--- src/rtl/i2c_cfg_writer.sv ---
// I2C write master for 24-bit codec configuration words (START, 3 bytes + ACKs, STOP).
// Optional NACK retry is compiled in with `define I2C_ACK_RETRY_EN.
module i2c_cfg_writer #(
  parameter int unsigned CLK_DIV   = 125,
  parameter int unsigned MAX_RETRY = 3
) (
  input  logic        CLOCK,
  input  logic        RESET,
  input  logic        GO,
  input  logic [23:0] DATA,
  output logic        I2C_SCLK,
  output logic        I2C_SDAT_OE,
  input  logic        I2C_SDAT_IN,
  output logic        END,
  output logic        BUSY,
  output logic        ACK_ERR
);

  if (CLK_DIV < 2 || CLK_DIV > 1023 || MAX_RETRY > 15) begin : g_param_check
    $error("i2c_cfg_writer: CLK_DIV must be 2..1023 and MAX_RETRY at most 15");
  end

  localparam logic [9:0] DIV_M1 = 10'(CLK_DIV - 1);

  typedef enum logic [2:0] {S_IDLE, S_START, S_DATA_BIT, S_ACK, S_STOP} state_t;

  state_t      state_q, state_d;
  logic [9:0]  cnt_q, cnt_d;
  logic [1:0]  ph_q, ph_d;
  logic        go_q;
  logic [23:0] shift_q, shift_d;
  logic [4:0]  bit_q, bit_d;
  logic        nack_q, nack_d;
  logic        scl_q, scl_d;
  logic        oe_q, oe_d;
  logic        end_q, end_d;
  logic        busy_q, busy_d;
  logic        err_q, err_d;

  logic        launch, tick;
  logic        retry_ok, restart;
  logic [23:0] reload_w;

  assign launch = GO & ~go_q & (state_q == S_IDLE);
  assign tick   = (state_q != S_IDLE) && (cnt_q == DIV_M1);

`ifdef I2C_ACK_RETRY_EN
  localparam logic [3:0] MAX_RETRY_W = 4'(MAX_RETRY);
  logic [23:0] word_q;
  logic [3:0]  retry_q;

  always_ff @(posedge CLOCK or posedge RESET) begin
    if (RESET) begin
      word_q  <= '0;
      retry_q <= '0;
    end else if (launch) begin
      word_q  <= DATA;
      retry_q <= '0;
    end else if (tick && state_q == S_STOP && ph_q == 2'd3 && restart) begin
      retry_q <= retry_q + 4'd1;
    end
  end

  assign retry_ok = (retry_q < MAX_RETRY_W);
  assign restart  = nack_q & retry_ok;
  assign reload_w = word_q;
`else
  assign retry_ok = 1'b0;
  assign restart  = 1'b0;
  assign reload_w = '0;
`endif

  always_ff @(posedge CLOCK or posedge RESET) begin
    if (RESET) begin
      state_q <= S_IDLE;
      cnt_q   <= '0;
      ph_q    <= '0;
      go_q    <= 1'b0;
      shift_q <= '0;
      bit_q   <= '0;
      nack_q  <= 1'b0;
      scl_q   <= 1'b1;
      oe_q    <= 1'b0;
      end_q   <= 1'b1;
      busy_q  <= 1'b0;
      err_q   <= 1'b0;
    end else begin
      state_q <= state_d;
      cnt_q   <= cnt_d;
      ph_q    <= ph_d;
      go_q    <= GO;
      shift_q <= shift_d;
      bit_q   <= bit_d;
      nack_q  <= nack_d;
      scl_q   <= scl_d;
      oe_q    <= oe_d;
      end_q   <= end_d;
      busy_q  <= busy_d;
      err_q   <= err_d;
    end
  end

  always_comb begin
    state_d = state_q;
    ph_d    = ph_q;
    cnt_d   = '0;
    if (state_q != S_IDLE && !tick) cnt_d = cnt_q + 10'd1;
    if (launch) begin
      state_d = S_START;
      ph_d    = '0;
    end else if (tick) begin
      ph_d = ph_q + 2'd1;
      if (ph_q == 2'd3) begin
        case (state_q)
          S_START:    state_d = S_DATA_BIT;
          S_DATA_BIT: if (bit_q[2:0] == 3'd0) state_d = S_ACK;
          // bit counter saturates at 0, so 0 here means the third byte was acknowledged
          S_ACK:      state_d = (nack_q || bit_q == 5'd0) ? S_STOP : S_DATA_BIT;
          S_STOP:     state_d = restart ? S_START : S_IDLE;
          default:    state_d = S_IDLE;
        endcase
      end
    end
  end

  always_comb begin
    shift_d = shift_q;
    bit_d   = bit_q;
    nack_d  = nack_q;
    scl_d   = scl_q;
    oe_d    = oe_q;
    end_d   = end_q;
    busy_d  = busy_q;
    err_d   = err_q;
    if (launch) begin
      shift_d = DATA;
      bit_d   = 5'd23;
      nack_d  = 1'b0;
      err_d   = 1'b0;
      busy_d  = 1'b1;
      end_d   = 1'b0;
    end else if (tick) begin
      case (state_q)
        S_START: begin
          case (ph_q)
            2'd0: begin scl_d = 1'b1; oe_d = 1'b0; end
            2'd1: oe_d = 1'b1;
            2'd3: scl_d = 1'b0;
            default: ;
          endcase
        end
        S_DATA_BIT: begin
          case (ph_q)
            2'd0: begin scl_d = 1'b0; oe_d = ~shift_q[23]; end
            2'd1: scl_d = 1'b1;
            2'd3: begin
              scl_d   = 1'b0;
              shift_d = {shift_q[22:0], 1'b0};
              if (bit_q != 5'd0) bit_d = bit_q - 5'd1;
            end
            default: ;
          endcase
        end
        S_ACK: begin
          case (ph_q)
            2'd0: oe_d = 1'b0;
            2'd1: scl_d = 1'b1;
            2'd2: begin
              nack_d = I2C_SDAT_IN;
              if (I2C_SDAT_IN && !retry_ok) err_d = 1'b1;
            end
            2'd3: scl_d = 1'b0;
            default: ;
          endcase
        end
        S_STOP: begin
          case (ph_q)
            2'd0: begin scl_d = 1'b0; oe_d = 1'b1; end
            2'd1: scl_d = 1'b1;
            2'd2: oe_d = 1'b0;
            2'd3: begin
              if (restart) begin
                shift_d = reload_w;
                bit_d   = 5'd23;
                nack_d  = 1'b0;
              end else begin
                end_d  = 1'b1;
                busy_d = 1'b0;
              end
            end
            default: ;
          endcase
        end
        default: ;
      endcase
    end
  end

  assign I2C_SCLK    = scl_q;
  assign I2C_SDAT_OE = oe_q;
  assign END         = end_q;
  assign BUSY        = busy_q;
  assign ACK_ERR     = err_q;

endmodule

--- config.mk ---
export PLATFORM = asap7
export DESIGN_NAME = i2c_cfg_writer
export DESIGN_NICKNAME = d
export VERILOG_FILES = /design/src/rtl/i2c_cfg_writer.sv
export SDC_FILE = /design/constraint.sdc
export NUM_CORES = 1
export LEC_CHECK = 0
export BUFFER_PORTS_ARGS = -buffer_cell BUFx2_ASAP7_75t_R
export CORE_ASPECT_RATIO = 2
export CORE_MARGIN = 0.5
export CORE_UTILIZATION = 58
export CORNER = WC
export CTS_BUF_LIST = BUFx4_ASAP7_75t_R
export DETAILED_ROUTE_END_ITERATION = 10
export PLACE_DENSITY_LB_ADDON = 0.1
export SLEW_MARGIN = 20
export SYNTH_ARGS = -nofsm -noshare
export SYNTH_HDL_FRONTEND = slang
export SYNTH_SLANG_ARGS = --single-unit
--- constraint.sdc ---
# times in ps, capacitances in fF
create_clock -name CLOCK -period 1540 [get_ports CLOCK]
set_clock_uncertainty 15 [all_clocks]
set_input_delay 154 -clock CLOCK [delete_from_list [all_inputs] [get_ports CLOCK]]
set_output_delay 154 -clock CLOCK [all_outputs]
set_load 3 [all_outputs]
== Yosys cells after proc, flatten, opt, wreduce, memory -nomap -nowiden ==
Cells that the tools add are included.
Storage, ports and cells
  register bits: 51
  input port bits: 28
  output and inout bits: 5
  logic and storage cells: 109
Cells by class
  add/subtract/negate cells: 3
  eq/ne operators: 17
  muxes and demuxes: 44
  bitwise logic cells: 5
  reduce and logical (&&, ||, !) cells: 28
Operator list (number)
  24-bit 2-to-1 mux: 4
  5-bit 2-to-1 mux: 5
  1-bit 2-to-1 mux: 19
  2-bit nonzero test: 8
  3-bit 2-to-1 mux: 5
  7-bit AND reduction: 2
  3-bit AND reduction: 4
  10-bit by 1-bit adder with 10-bit output (second input constant): 1
  10-bit by 7-bit == test with 1-bit output (second input constant): 1
  10-bit 2-to-1 mux: 1
  1-bit case mux with 2 select lines: 5
  3-bit by 1-bit != test with 1-bit output (second input constant): 3
  3-bit by 2-bit != test with 1-bit output (second input constant): 3
  3-bit case mux with 3 select lines: 1
  1-bit case mux with 4 select lines: 2
  4-bit AND reduction: 2
  3-bit by 2-bit == test with 1-bit output (second input constant): 2
  3-bit zero test: 2
  5-bit zero test: 1
  5-bit nonzero test: 1
  5-bit by 1-bit subtractor with 5-bit output (second input constant): 1
  2-bit == test (second input constant): 2
  2-bit 2-to-1 mux: 2
  2-bit by 1-bit != test with 1-bit output (second input constant): 2
  other kinds (14): 18

== Longest topological paths before layout ==
Gate-level depths: netlist of the first run.
  depth after elaboration: 7
  gate-level depth with buffers: 7
  mapped depth without buffers: 5

== Least setup slack after synthesis of the first run ==
OpenSTA, ideal clock, no wires.
  path type: reg2reg
  start: reg cnt_q[5]
  end: reg end_q (netlist: END)
  arrival time: 457.2 ps
  slack: 1030.1 ps
  stages on the path, launching flop included: 8
  path buffers: 2
  clock period less this slack: 509.9 ps
  cells stage by stage: DFFASRHQNx1 -> OR4x1 -> OR5x1 -> BUFx6f -> BUFx6f -> OR3x1 -> OR3x1 -> AOI21x1
Between the ends
  longest elaborated chain between the ends: 4
RTL lines
  start, declared: RTL line 28  | logic [9:0] cnt_q, cnt_d;
  start signal, assigned: RTL line 89  | cnt_q <= cnt_d;
  10-bit by 7-bit == test with 1-bit output: RTL line 45  | assign tick = (state_q != S_IDLE) && (cnt_q == DIV_M1);
  1-bit logical AND: RTL line 45
  2-bit nonzero test (no line)
  3-bit AND reduction (no line)
  end signal, assigned: RTL line 97  | end_q <= end_d;
  end, declared: RTL line 36  | logic end_q, end_d;
No other way between the ends.
A chain may end at the register's enable or synchronous reset.

== Final worst setup path of the first run ==
  start: reg state_q[2]
  end: reg shift_q[8]
Between the ends
  longest elaborated chain between the ends: 4
  elaborated cells between the ends (all ways): 10
  those cells by class: eq/ne (1); mux (1); bitwise (1); reduce/logical (7)
RTL lines
  start, declared: RTL line 27  | state_t state_q, state_d;
  start signal, assigned: RTL line 88  | state_q <= state_d;
  3-bit zero test or 3-bit nonzero test (tied branches): RTL line 44, 45
  1-bit AND or 1-bit logical AND (tied branches): RTL line 44, 45
  2-bit nonzero test (no line)
  3-bit AND reduction (no line)
  end signal, assigned: RTL line 92  | shift_q <= shift_d;
  end, declared: RTL line 31  | logic [23:0] shift_q, shift_d;
Parallel ways exist; a longest one is shown, timed or not.

==> results.md, run 1 <==
* Finished layout cell area at between 40 and 50 um2
* Crit-path leading delay family: simple AND/OR/NAND/NOR gates
* Worst setup slack after layout at roughly 850 ps
* Total via count after detailed routing at approximately 3000
* Ys async rst share at 1.00
* Number of placement rows at 44
* Number of instances resized during post-cts repair at 0
* Critical path startpoint category: register
* Kind of end point of the critical path: register
* Capture point of the worst reg-to-reg path: shift_q[8]$_DFFE_PP0P_
* Core ar. at slightly above 70 um2
* Deepest level of the CTS H-tree at 2
* Growth of design area from synthesis to finish at 14.9%
* Global-route wire length before repair at 1230 um
* Highest-count cells in the layout ignoring fill and taps: 51 x DFFASRHQNx1_ASAP7_75t_R, 51 x TIEHIx1_ASAP7_75t_R, 39 x INVx1_ASAP7_75t_R, 37 x BUFx2_ASAP7_75t_R, 31 x AO21x1_ASAP7_75t_R
* Pin slew with the least headroom to its limit at about 240 ps
* Pins over their slew limit at 0
* Worst max-slew margin expressed relative to the limit at 0.243
* Clock latency on the worst-skew pair at approximately 85 ps
* Overall power at 35.0 uW
* Starting density of the core at 0.591
* Count of mapped cells out of synthesis at about 300
* Worst-case reg-to-reg path depth at 6
* Period utilization at 0.448
* Data arrival, critical path at 753 ps
* Worst IR drop on VDD at 0.261 mV
* Cells along the critical path: INVx1 -> OR5x1 -> NOR3x1 -> BUFx2 -> OA211x2 -> AO21x1
* Final net count at 397
* Standby leakage power at roughly 500 nW
* Worst hold path endpoint: go_q$_DFF_PP0_
* Global-route usage over all layers at 0.107
* Clock transition at the register clock pins on the worst setup and hold paths after CTS at 40 ps
* Register cell area after layout at 19.3 um2
* Diode insertion count for antenna repair at 0
* Placer congestion estimate at ~0.5
* Number of endpoints with negative hold slack in the final report at 0
* Share of cells above drive strength 1 at 0.241
* Half-perimeter wire length after placement at 492 um
* WL/cell at 1.58 um
* Top achievable clock speed at 1450 MHz
* Setup slack after placement at 867 ps
* RSZ-0062 raised after global routing: false
* Residual DRC count at 0
* Global route total overflow at 0
* Buffer levels on the longest clock path at 2
* Iteration count of the initial detailed-routing pass at 6
* Worst stage delay on the critical path at 159 ps
* Number of buffers added to fix hold violations after cts at 0
* Number of synthesized register bits at 51
* Final routed wirelength across all metal layers at slightly above 700 um
* Routed via count divided by cell count at 6.47
* Number of buffers created by CTS at 5
* Number of clock sinks seen by CTS at 51
* Critical path start-end classification: register to register
* Hold slack final at 52.5 ps
* Yosys synthesis warning count at 1
* Total buffers and inverters traversed by the critical path at 2
* Cell area after placement at 47.3 um2
* Area used by multi-input combinational logic at 18.7 um2
* Netlist area before placement at between 40 and 50 um2
* Post-Synthesis Mean Instance Area at 0.140 um2
* Setup violation total in the final timing report at 0
* Post-DRT Antenna Nets at 0
* Hold path depth at 1
* Sequential-to-total area share from yosys stat at 0.464
* IO Port Bufs at 32
* Total power divided by cell area at around 730 mW/mm2
* Starting DRT DRC Count at 90
* Die Y at about 13 um
* Die span in x at 7.00 um
* Launching point of the worst reg2reg path: state_q[2]$_DFFE_PP0P_
* Startpoint of the worst hold path: GO
* CTS tree: done
* Distinct cells, synth at 28
* Crit path max fanout at 29
* Outcome: completed
* Maximum number of pins on one net before global-route repair at 33
* Slack of the worst reg-to-reg path at 850 ps
* Io pins at 33
* Final worst path period need at 690 ps
* Primary FF master, synth: DFFASRHQNx1_ASAP7_75t_R
* CP Data Required Time at 1602 ps
* Area enclosed by the die boundary at 90.9 um2
* Type of the tightest min-delay check: primary input to register
* Filler cell count in the final layout at 388
* Aggregate negative setup slack at 0 ps
* CTS root buf: BUFx4_ASAP7_75t_R
* Cell with the biggest individual delay on the critical path: DFFASRHQNx1_ASAP7_75t_R
* Reported max-cap violation count at 0
* Post-CTS Setup Repair Bufs at 0
* Vias in the first global route at around 2800
[power breakdown]
group          total [mW]  switching [mW]  internal (mW)
clock              0.0141         0.00916        0.00490
sequential         0.0183       0.0000290         0.0182
combinational     0.00267         0.00155       0.000735
[area by class of cell]
cell class / instances / area share
inverter: 40 / 0.0368
timing repair buffer: 37 / 0.0563
tap: 88 / 0.0536
tie: 51 / 0.0466
clock buffer: 5 / 0.0107
clock inverter: 2 / 0.00244
multi-input combinational: 183 / 0.390
sequential: 51 / 0.404
[synth_stat cells, types with 3 or more instances]
cell type,instances,area share
BUFx2_ASAP7_75t_R,20,0.035
OR4x1_ASAP7_75t_R,26,0.064
NOR3x1_ASAP7_75t_R,3,0.012
NOR2x1_ASAP7_75t_R,5,0.010
AND2x2_ASAP7_75t_R,5,0.010
AOI21x1_ASAP7_75t_R,5,0.014
OR5x1_ASAP7_75t_R,6,0.017
OR2x2_ASAP7_75t_R,6,0.013
OA211x2_ASAP7_75t_R,22,0.062
OA21x2_ASAP7_75t_R,6,0.015
DFFASRHQNx1_ASAP7_75t_R,51,0.46
OR3x1_ASAP7_75t_R,9,0.019
NAND2x1_ASAP7_75t_R,19,0.040
BUFx6f_ASAP7_75t_R,3,0.010
AO21x1_ASAP7_75t_R,31,0.065
AND3x1_ASAP7_75t_R,21,0.044
INVx1_ASAP7_75t_R,40,0.042
OAI21x1_ASAP7_75t_R,4,0.011
AND4x1_ASAP7_75t_R,5,0.012
[cell families after synthesis]
kind of cell / synth area share
buffers and inverters: 0.0874
other: 0.00105
AND/OR/NAND/NOR: 0.244
flip-flops: 0.464
XOR/XNOR: 0.0115
AO/OA/AOI/OAI: 0.192
[worst reg2reg max path, stage delays in order, from the launching register on]
cell and delay [ps]:
DFFASRHQNx1_ASAP7_75t_R 159, INVx1_ASAP7_75t_R 77, OR5x1_ASAP7_75t_R 150, NOR3x1_ASAP7_75t_R 76, BUFx2_ASAP7_75t_R 93, OA211x2_ASAP7_75t_R 79, AO21x1_ASAP7_75t_R 37
[layer usage]
layer	up-vias	wire [um]	share of wire	global-route usage
M6	0	0	0	0
M2	1634	254	0.35	0.237
M1	1136	-	-	-
M3	169	395	0.55	0.229
M5	0	15	0.021	0.0338
M7	-	0	0	0
M4	18	56	0.078	0.0221
[registers in the layout, summed over array words and instances (netlist names)]
signal,count
ACK_ERR,1
BUSY,1
END,1
I2C_SCLK,1
I2C_SDAT_OE,1
bit_q,5
cnt_q,10
go_q,1
nack_q,1
ph_q,2
shift_q,24
state_q,3
[how the worst max path moves through the flow]
stage / start / endpoint / slack, ps / cells after the start
6_report: state_q[2]$_DFFE_PP0P_ / shift_q[8]$_DFFE_PP0P_ / 850 / 6
5_1_grt: state_q[2]$_DFFE_PP0P_ / shift_q[8]$_DFFE_PP0P_ / 829 / 6
4_1_cts: state_q[2]$_DFFE_PP0P_ / shift_q[8]$_DFFE_PP0P_ / 861 / 6
3_5_place_dp: state_q[2]$_DFFE_PP0P_ / shift_q[8]$_DFFE_PP0P_ / 867 / 6
3_3_place_gp: state_q[2]$_DFFE_PP0P_ / shift_q[12]$_DFFE_PP0P_ / 882 / 6
2_1_floorplan: cnt_q[5]$_DFF_PP0_ / END$_DFFE_PP1P_ / 1030 / 7
[through the flow]
stage / utilization / std cells
3_3_place_gp: 0.670 / 450
4_1_cts: 0.679 / 457
5_1_grt: 0.679 / 457
6_report: 0.679 / 457
2_1_floorplan: - / 348
3_5_place_dp: 0.670 / 450
Note: power is estimated with default switching activity, not from simulation.
==> inputs of run 2 (changes only) <==
--- a/config.mk
+++ b/config.mk
@@ -8,7 +8,7 @@
 export BUFFER_PORTS_ARGS = -buffer_cell BUFx2_ASAP7_75t_R
 export CORE_ASPECT_RATIO = 2
 export CORE_MARGIN = 0.5
-export CORE_UTILIZATION = 58
+export CORE_UTILIZATION = 55
 export CORNER = WC
 export CTS_BUF_LIST = BUFx4_ASAP7_75t_R
 export DETAILED_ROUTE_END_ITERATION = 10
==> constraint.sdc (replaced) <==
# times in ps, capacitances in fF
create_clock -name CLOCK -period 570 [get_ports CLOCK]
set_clock_uncertainty 15 [all_clocks]
set_input_delay 57 -clock CLOCK [delete_from_list [all_inputs] [get_ports CLOCK]]
set_output_delay 57 -clock CLOCK [all_outputs]
set_load 3 [all_outputs]
==> results.md, run 2 (same netlist as run 1, synthesis figures left out) <==
* Outcome: completed
* Die Y at 13.3 um
* Clock latency on the worst-skew pair at 83 ps
* Aggregate negative setup slack at 0 ps
* Global route total overflow at 0
* Kind of end point of the critical path: register
* Buffer levels on the longest clock path at 2
* Share of cells above drive strength 1 at 0.310
* Number of instances resized during post-cts repair at 0
* Top achievable clock speed at 1830 MHz
* Launching point of the worst reg2reg path: cnt_q[2]$_DFF_PP0_
* CTS tree: done
* IO Port Bufs at 32
* Post-DRT Antenna Nets at 0
* Half-perimeter wire length after placement at 538 um
* Worst-case reg-to-reg path depth at 6
* CTS root buf: BUFx4_ASAP7_75t_R
* Cell area after placement at just under 50 um2
* Number of endpoints with negative hold slack in the final report at 0
* Number of cells in the design after placement at 461
* Reported max-cap violation count at 0
* Pins over their slew limit at 0
* Data arrival, critical path at slightly above 600 ps
* Deepest level of the CTS H-tree at 2
* Largest regs: shift_q x24, cnt_q x10, bit_q x5
* Finished layout cell area at 50.9 um2
* Highest-count cells in the layout ignoring fill and taps: 69 x BUFx2_ASAP7_75t_R, 51 x DFFASRHQNx1_ASAP7_75t_R, 51 x TIEHIx1_ASAP7_75t_R, 39 x INVx1_ASAP7_75t_R, 31 x AO21x1_ASAP7_75t_R
* Setup slack after placement at about 33 ps
* Final net count at 434
* Number of clock sinks seen by CTS at 51
* Worst IR drop on VDD at approximately 1.0 mV
* WL/cell at 1.52 um
* Critical path startpoint category: register
* Most common cell after layout, fill and taps aside: BUFx2_ASAP7_75t_R
* Diode insertion count for antenna repair at 0
* Global-route wire length before repair at about 1300 um
* Placer congestion estimate at 0.521
* Area enclosed by the die boundary at 95.3 um2
* Worst hold path endpoint: shift_q[7]$_DFFE_PP0P_
* Starting density of the core at 0.562
* Io pins at 33
* Iteration count of the initial detailed-routing pass at 3
* Total power divided by cell area at just under 2000 mW/mm2
* Hold path depth at 3
* Final core utilization at 0.687
* Type of the tightest min-delay check: primary input to register
* Slack of the worst reg-to-reg path at ~24 ps
* Growth of design area from synthesis to finish at 22.1%
* Core ar. at around 74 um2
* Standby leakage power at around 550 nW
* Number of buffers created by CTS at 5
* Filler cell count in the final layout at 399
* Flip-flop count of the largest register after layout at 24
* Clock transition at the register clock pins on the worst setup and hold paths after CTS at approximately 40 ps
* Number of placement rows at 45
* Worst setup slack after layout at ~24 ps
* Startpoint of the worst hold path: DATA[7]
* Most flop-heavy register: shift_q
* Final routed wirelength across all metal layers at around 760 um
* Critical path start-end classification: register to register
* Starting DRT DRC Count at 71
* Residual DRC count at 0
* Pin slew with the least headroom to its limit at 176 ps
* Setup violation total in the final timing report at 0
* Register cell area after layout at between 15 and 20 um2
* Maximum number of pins on one net before global-route repair at 33
* Worst max-slew margin expressed relative to the limit at 0.452
* Count of placed standard cells in the final layout, fillers left out at between 400 and 500
* Crit path max fanout at 16
* Vias in the first global route at 2978
* Global-route usage over all layers at 0.105
* Overall power at 98.5 uW
* Total via count after detailed routing at 3127
* Die span in x at just over 7 um
* RSZ-0062 raised after global routing: false
* Hold slack final at 9.02 ps
* Capture point of the worst reg-to-reg path: bit_q[1]$_DFFE_PP0P_
* Post-CTS Setup Repair Bufs at 0
* Routed via count divided by cell count at 6.30
* Period utilization at 0.958
* Area used by multi-input combinational logic at 18.7 um2
* CP Data Required Time at around 630 ps
* Final worst path period need at ~550 ps
* Number of buffers added to fix hold violations after cts at 26
## run 2: changes by cell type in the layout (fill, tap and decap cells not counted), sizes merged
cell	delta
BUF	+38
INV	-1
## run 2: layout make-up
class | count | share of cell area
flip-flops and latches | 51 | 0.380
clock inverters | 1 | 0.00143
clock buffers | 6 | 0.0120
well taps | 90 | 0.0516
inverters | 40 | 0.0347
multi-input cells | 183 | 0.367
tie cells | 51 | 0.0438
repair buffers | 74 | 0.110
## run 2: worst max path at each step
stage | start | end | slack (ps)
5_1_grt | cnt_q[2]$_DFF_PP0_ | bit_q[1]$_DFFE_PP0P_ | 11
2_1_floorplan | cnt_q[5]$_DFF_PP0_ | END$_DFFE_PP1P_ | 60
3_5_place_dp | cnt_q[2]$_DFF_PP0_ | bit_q[1]$_DFFE_PP0P_ | 33
6_report | cnt_q[2]$_DFF_PP0_ | bit_q[1]$_DFFE_PP0P_ | 24
3_3_place_gp | cnt_q[2]$_DFF_PP0_ | bit_q[1]$_DFFE_PP0P_ | 41
4_1_cts | cnt_q[2]$_DFF_PP0_ | bit_q[1]$_DFFE_PP0P_ | 26
## run 2: routing by layer
layer  share of wire  wire length, um  up-vias  GRT usage
M7                 0                0        -          0
M6                 0                0        0          0
M5             0.019               14        0     0.0231
M4             0.060               45       26     0.0206
M3              0.60              450      149      0.247
M2              0.33              246     1742      0.216
M1                 -                -     1210          -
## run 2: power breakdown
part           total, mW  leakage, nW  internal, mW  switching [mW]
Clock             0.0402         11.0        0.0155          0.0247
Combinational    0.00914          441       0.00391         0.00479
Sequential        0.0492          103        0.0490       0.0000739
## run 2: worst max-delay path, cell delays in order, from the launching register on
cell and delay (ps):
DFFASRHQNx1_ASAP7_75t_R 118, OR4x1_ASAP7_75t_R 68, OR5x1_ASAP7_75t_R 96, BUFx2_ASAP7_75t_R 67, OR3x1_ASAP7_75t_R 78, OR4x1_ASAP7_75t_R 64
AO21x1_ASAP7_75t_R 32
==> inputs of run 3 (changes only) <==
--- a/config.mk
+++ b/config.mk
@@ -8,7 +8,7 @@
 export BUFFER_PORTS_ARGS = -buffer_cell BUFx2_ASAP7_75t_R
 export CORE_ASPECT_RATIO = 2
 export CORE_MARGIN = 0.5
-export CORE_UTILIZATION = 55
+export CORE_UTILIZATION = 58
 export CORNER = WC
 export CTS_BUF_LIST = BUFx4_ASAP7_75t_R
 export DETAILED_ROUTE_END_ITERATION = 10
==> constraint.sdc (replaced) <==
# times in ps, capacitances in fF
create_clock -name CLOCK -period 512 [get_ports CLOCK]
set_clock_uncertainty 15 [all_clocks]
set_input_delay 51.2 -clock CLOCK [delete_from_list [all_inputs] [get_ports CLOCK]]
set_output_delay 51.2 -clock CLOCK [all_outputs]
set_load 3 [all_outputs]
==> results.md, run 3 (same netlist as run 1, synthesis figures left out) <==
* Final net count at 451
* Placer congestion estimate at 0.497
* Largest regs: shift_q x24, cnt_q x10, bit_q x5
* Residual DRC count at 0
* Final routed wirelength across all metal layers at 757 um
* Worst hold path endpoint: shift_q[16]$_DFFE_PP0P_
* Number of placement rows at 44
* Clock transition at the register clock pins on the worst setup and hold paths after CTS at 42 ps
* Most flop-heavy register: shift_q
* M4 wire length at 46 um
* Total buffers and inverters traversed by the critical path at 2
* Critical path startpoint category: register
* Final core utilization at 0.741
* Part of the power in the clock network at 0.415
* CP Data Required Time at 560 ps
* Growth of design area from synthesis to finish at 25.4%
* Capture point of the worst reg-to-reg path: bit_q[3]$_DFFE_PP0P_
* Iteration count of the initial detailed-routing pass at 3
* Hold path depth at 3
* Global route total overflow at 0
* Startpoint of the worst hold path: DATA[16]
* Deepest level of the CTS H-tree at 2
* Global-route wire length before repair at 1300 um
* Pins over their slew limit at 0
* Most common cell after layout, fill and taps aside: BUFx2_ASAP7_75t_R
* Area enclosed by the die boundary at 90.9 um2
* Critical path start-end classification: register to register
* Worst IR drop on VDD at 0.897 mV
* Half-perimeter wire length after placement at between 500 and 600 um
* Share of cells above drive strength 1 at 0.340
* Setup violation total in the final timing report at 0
* Worst max-slew margin expressed relative to the limit at 0.385
* Crit-path leading delay family: simple AND/OR/NAND/NOR gates
* Routed wire length on M3 at 411 um
* Maximum number of pins on one net before global-route repair at 33
* Cells along the critical path: OR4x1 -> OR5x1 -> BUFx6f -> NOR3x1 -> BUFx10 -> AND4x1 -> OA21x2
* Slack of the worst reg-to-reg path at 3 ps
* Worst-case reg-to-reg path depth at 7
* Number of clock sinks seen by CTS at 51
* Type of the tightest min-delay check: primary input to register
* Diode insertion count for antenna repair at 0
* Net switching power of the design at ~34 uW
* Die span in x at 7.00 um
* Pin slew with the least headroom to its limit at approximately 200 ps
* Highest-count cells in the layout ignoring fill and taps: 85 x BUFx2_ASAP7_75t_R, 51 x DFFASRHQNx1_ASAP7_75t_R, 51 x TIEHIx1_ASAP7_75t_R, 39 x INVx1_ASAP7_75t_R, 31 x AO21x1_ASAP7_75t_R
* Period utilization at 0.994
* Total power divided by cell area at 2150 mW/mm2
* Global-route usage over all layers at 0.112
* Io pins at 33
* Standby leakage power at just under 600 nW
* Reported max-cap violation count at 0
* Worst stage delay on the critical path at a little over 100 ps
* Fraction of power consumed by sequential logic at 0.487
* Launching point of the worst reg2reg path: cnt_q[4]$_DFF_PP0_
* CTS root buf: BUFx4_ASAP7_75t_R
* Kind of end point of the critical path: register
* Internal portion of total power at 77.3 uW
* Starting density of the core at 0.591
* Total via count after detailed routing at 3198
* Clock latency on the worst-skew pair at about 85 ps
* RSZ-0062 raised after global routing: true
* Share of total power consumed by net switching at 0.307
* Overall power at 112 uW
* Crit path max fanout at 29
* Number of endpoints with negative hold slack in the final report at 0
* Top achievable clock speed at just under 2000 MHz
* Starting DRT DRC Count at approximately 130
* Data arrival, critical path at 557 ps
* Vias in the first global route at between 3000 and 4000
* Routed via count divided by cell count at roughly 6.2
* Post-CTS Setup Repair Bufs at 0
* Post-DRT Antenna Nets at 0
* Critical Path Stages at 7
* IO Port Bufs at 32
* Die Y at 13.0 um
* WL/cell at ~1.5 um
* Cell with the biggest individual delay on the critical path: DFFASRHQNx1_ASAP7_75t_R
* Final worst path period need at 509 ps
* Buffer levels on the longest clock path at 2
* Outcome: completed
* Number of buffers created by CTS at 5
* Flip-flop count of the largest register after layout at 24
* Combinational Power Share at 0.098
* Wire length the detailed router placed on M2 at 283 um
* Core ar. at 70.6 um2
* CTS tree: done
run 3: cell count changes in the layout (fill, tap and decap cells not counted):
cell / before / now
INVx3_ASAP7_75t_R: 1 / 0
BUFx10_ASAP7_75t_R: 0 / 1
INVx4_ASAP7_75t_R: 0 / 1
BUFx2_ASAP7_75t_R: 69 / 85
INVx2_ASAP7_75t_R: 1 / 2
run 3: repair_timing:
action,4_1_cts,5_1_grt
resized for setup,0,1
hold buffers,30,6
endpoints found under the hold margin,52,6
endpoints found under the setup margin,0,1
run 3: power groups by stage:
stage | registers (mW) | logic [mW] | clock network, mW
after floorplan | 0.0566 | 0.00387 | 0
after global placement | 0.0566 | 0.00727 | 0
after detailed placement | 0.0566 | 0.00731 | 0
after CTS | 0.0547 | 0.0103 | 0.0475
after global routing | 0.0547 | 0.0117 | 0.0496
final | 0.0547 | 0.0110 | 0.0466
run 3: how the worst max path moves through the flow:
stage,slack [ps],start,end
finish,3,cnt_q[4]$_DFF_PP0_,bit_q[3]$_DFFE_PP0P_
global route,-7,cnt_q[4]$_DFF_PP0_,bit_q[3]$_DFFE_PP0P_
CTS,7,cnt_q[4]$_DFF_PP0_,bit_q[3]$_DFFE_PP0P_
detailed placement,10,cnt_q[4]$_DFF_PP0_,bit_q[3]$_DFFE_PP0P_
global placement,19,cnt_q[5]$_DFF_PP0_,bit_q[3]$_DFFE_PP0P_
floorplan,2,cnt_q[5]$_DFF_PP0_,END$_DFFE_PP1P_
run 3: stage by stage:
stage | instances | TNS [ps] | hold slack, ps | setup WS, ps | area [um2]
global route | 512 | -9.23 | 0.0717 | -6.73 | 52.3
detailed placement | 468 | 0 | 46.5 | 9.73 | 48.8
global placement | 468 | 0 | 46.3 | 19.5 | 48.8
floorplan | 348 | 0 | 17.3 | 2.12 | 43.9
finish | 512 | 0 | 2.06 | 2.99 | 52.3
CTS | 506 | 0 | 0.291 | 6.97 | 51.8
run 3: metal layers:
layer,up-vias,share of wire,global-route usage
M1,1245,-,-
M2,1776,0.37,0.262
M3,156,0.54,0.233
M4,21,0.061,0.0198
M5,0,0.021,0.0333
M6,0,0,0
M7,-,0,0
run 3: layout make-up:
class	count	area (um2)
tie cells	51	2.23
flip-flops and latches	51	19.3
repair buffers	91	6.95
clock buffers	6	0.612
clock inverters	2	0.146
well taps	88	2.57
multi-input cells	183	18.7
inverters	40	1.76
fillers	389	18.3
run 3: worst min-delay path, cell delays in order:
cell and delay, ps:
BUFx2_ASAP7_75t_R 23, BUFx2_ASAP7_75t_R 26, AO21x1_ASAP7_75t_R 30
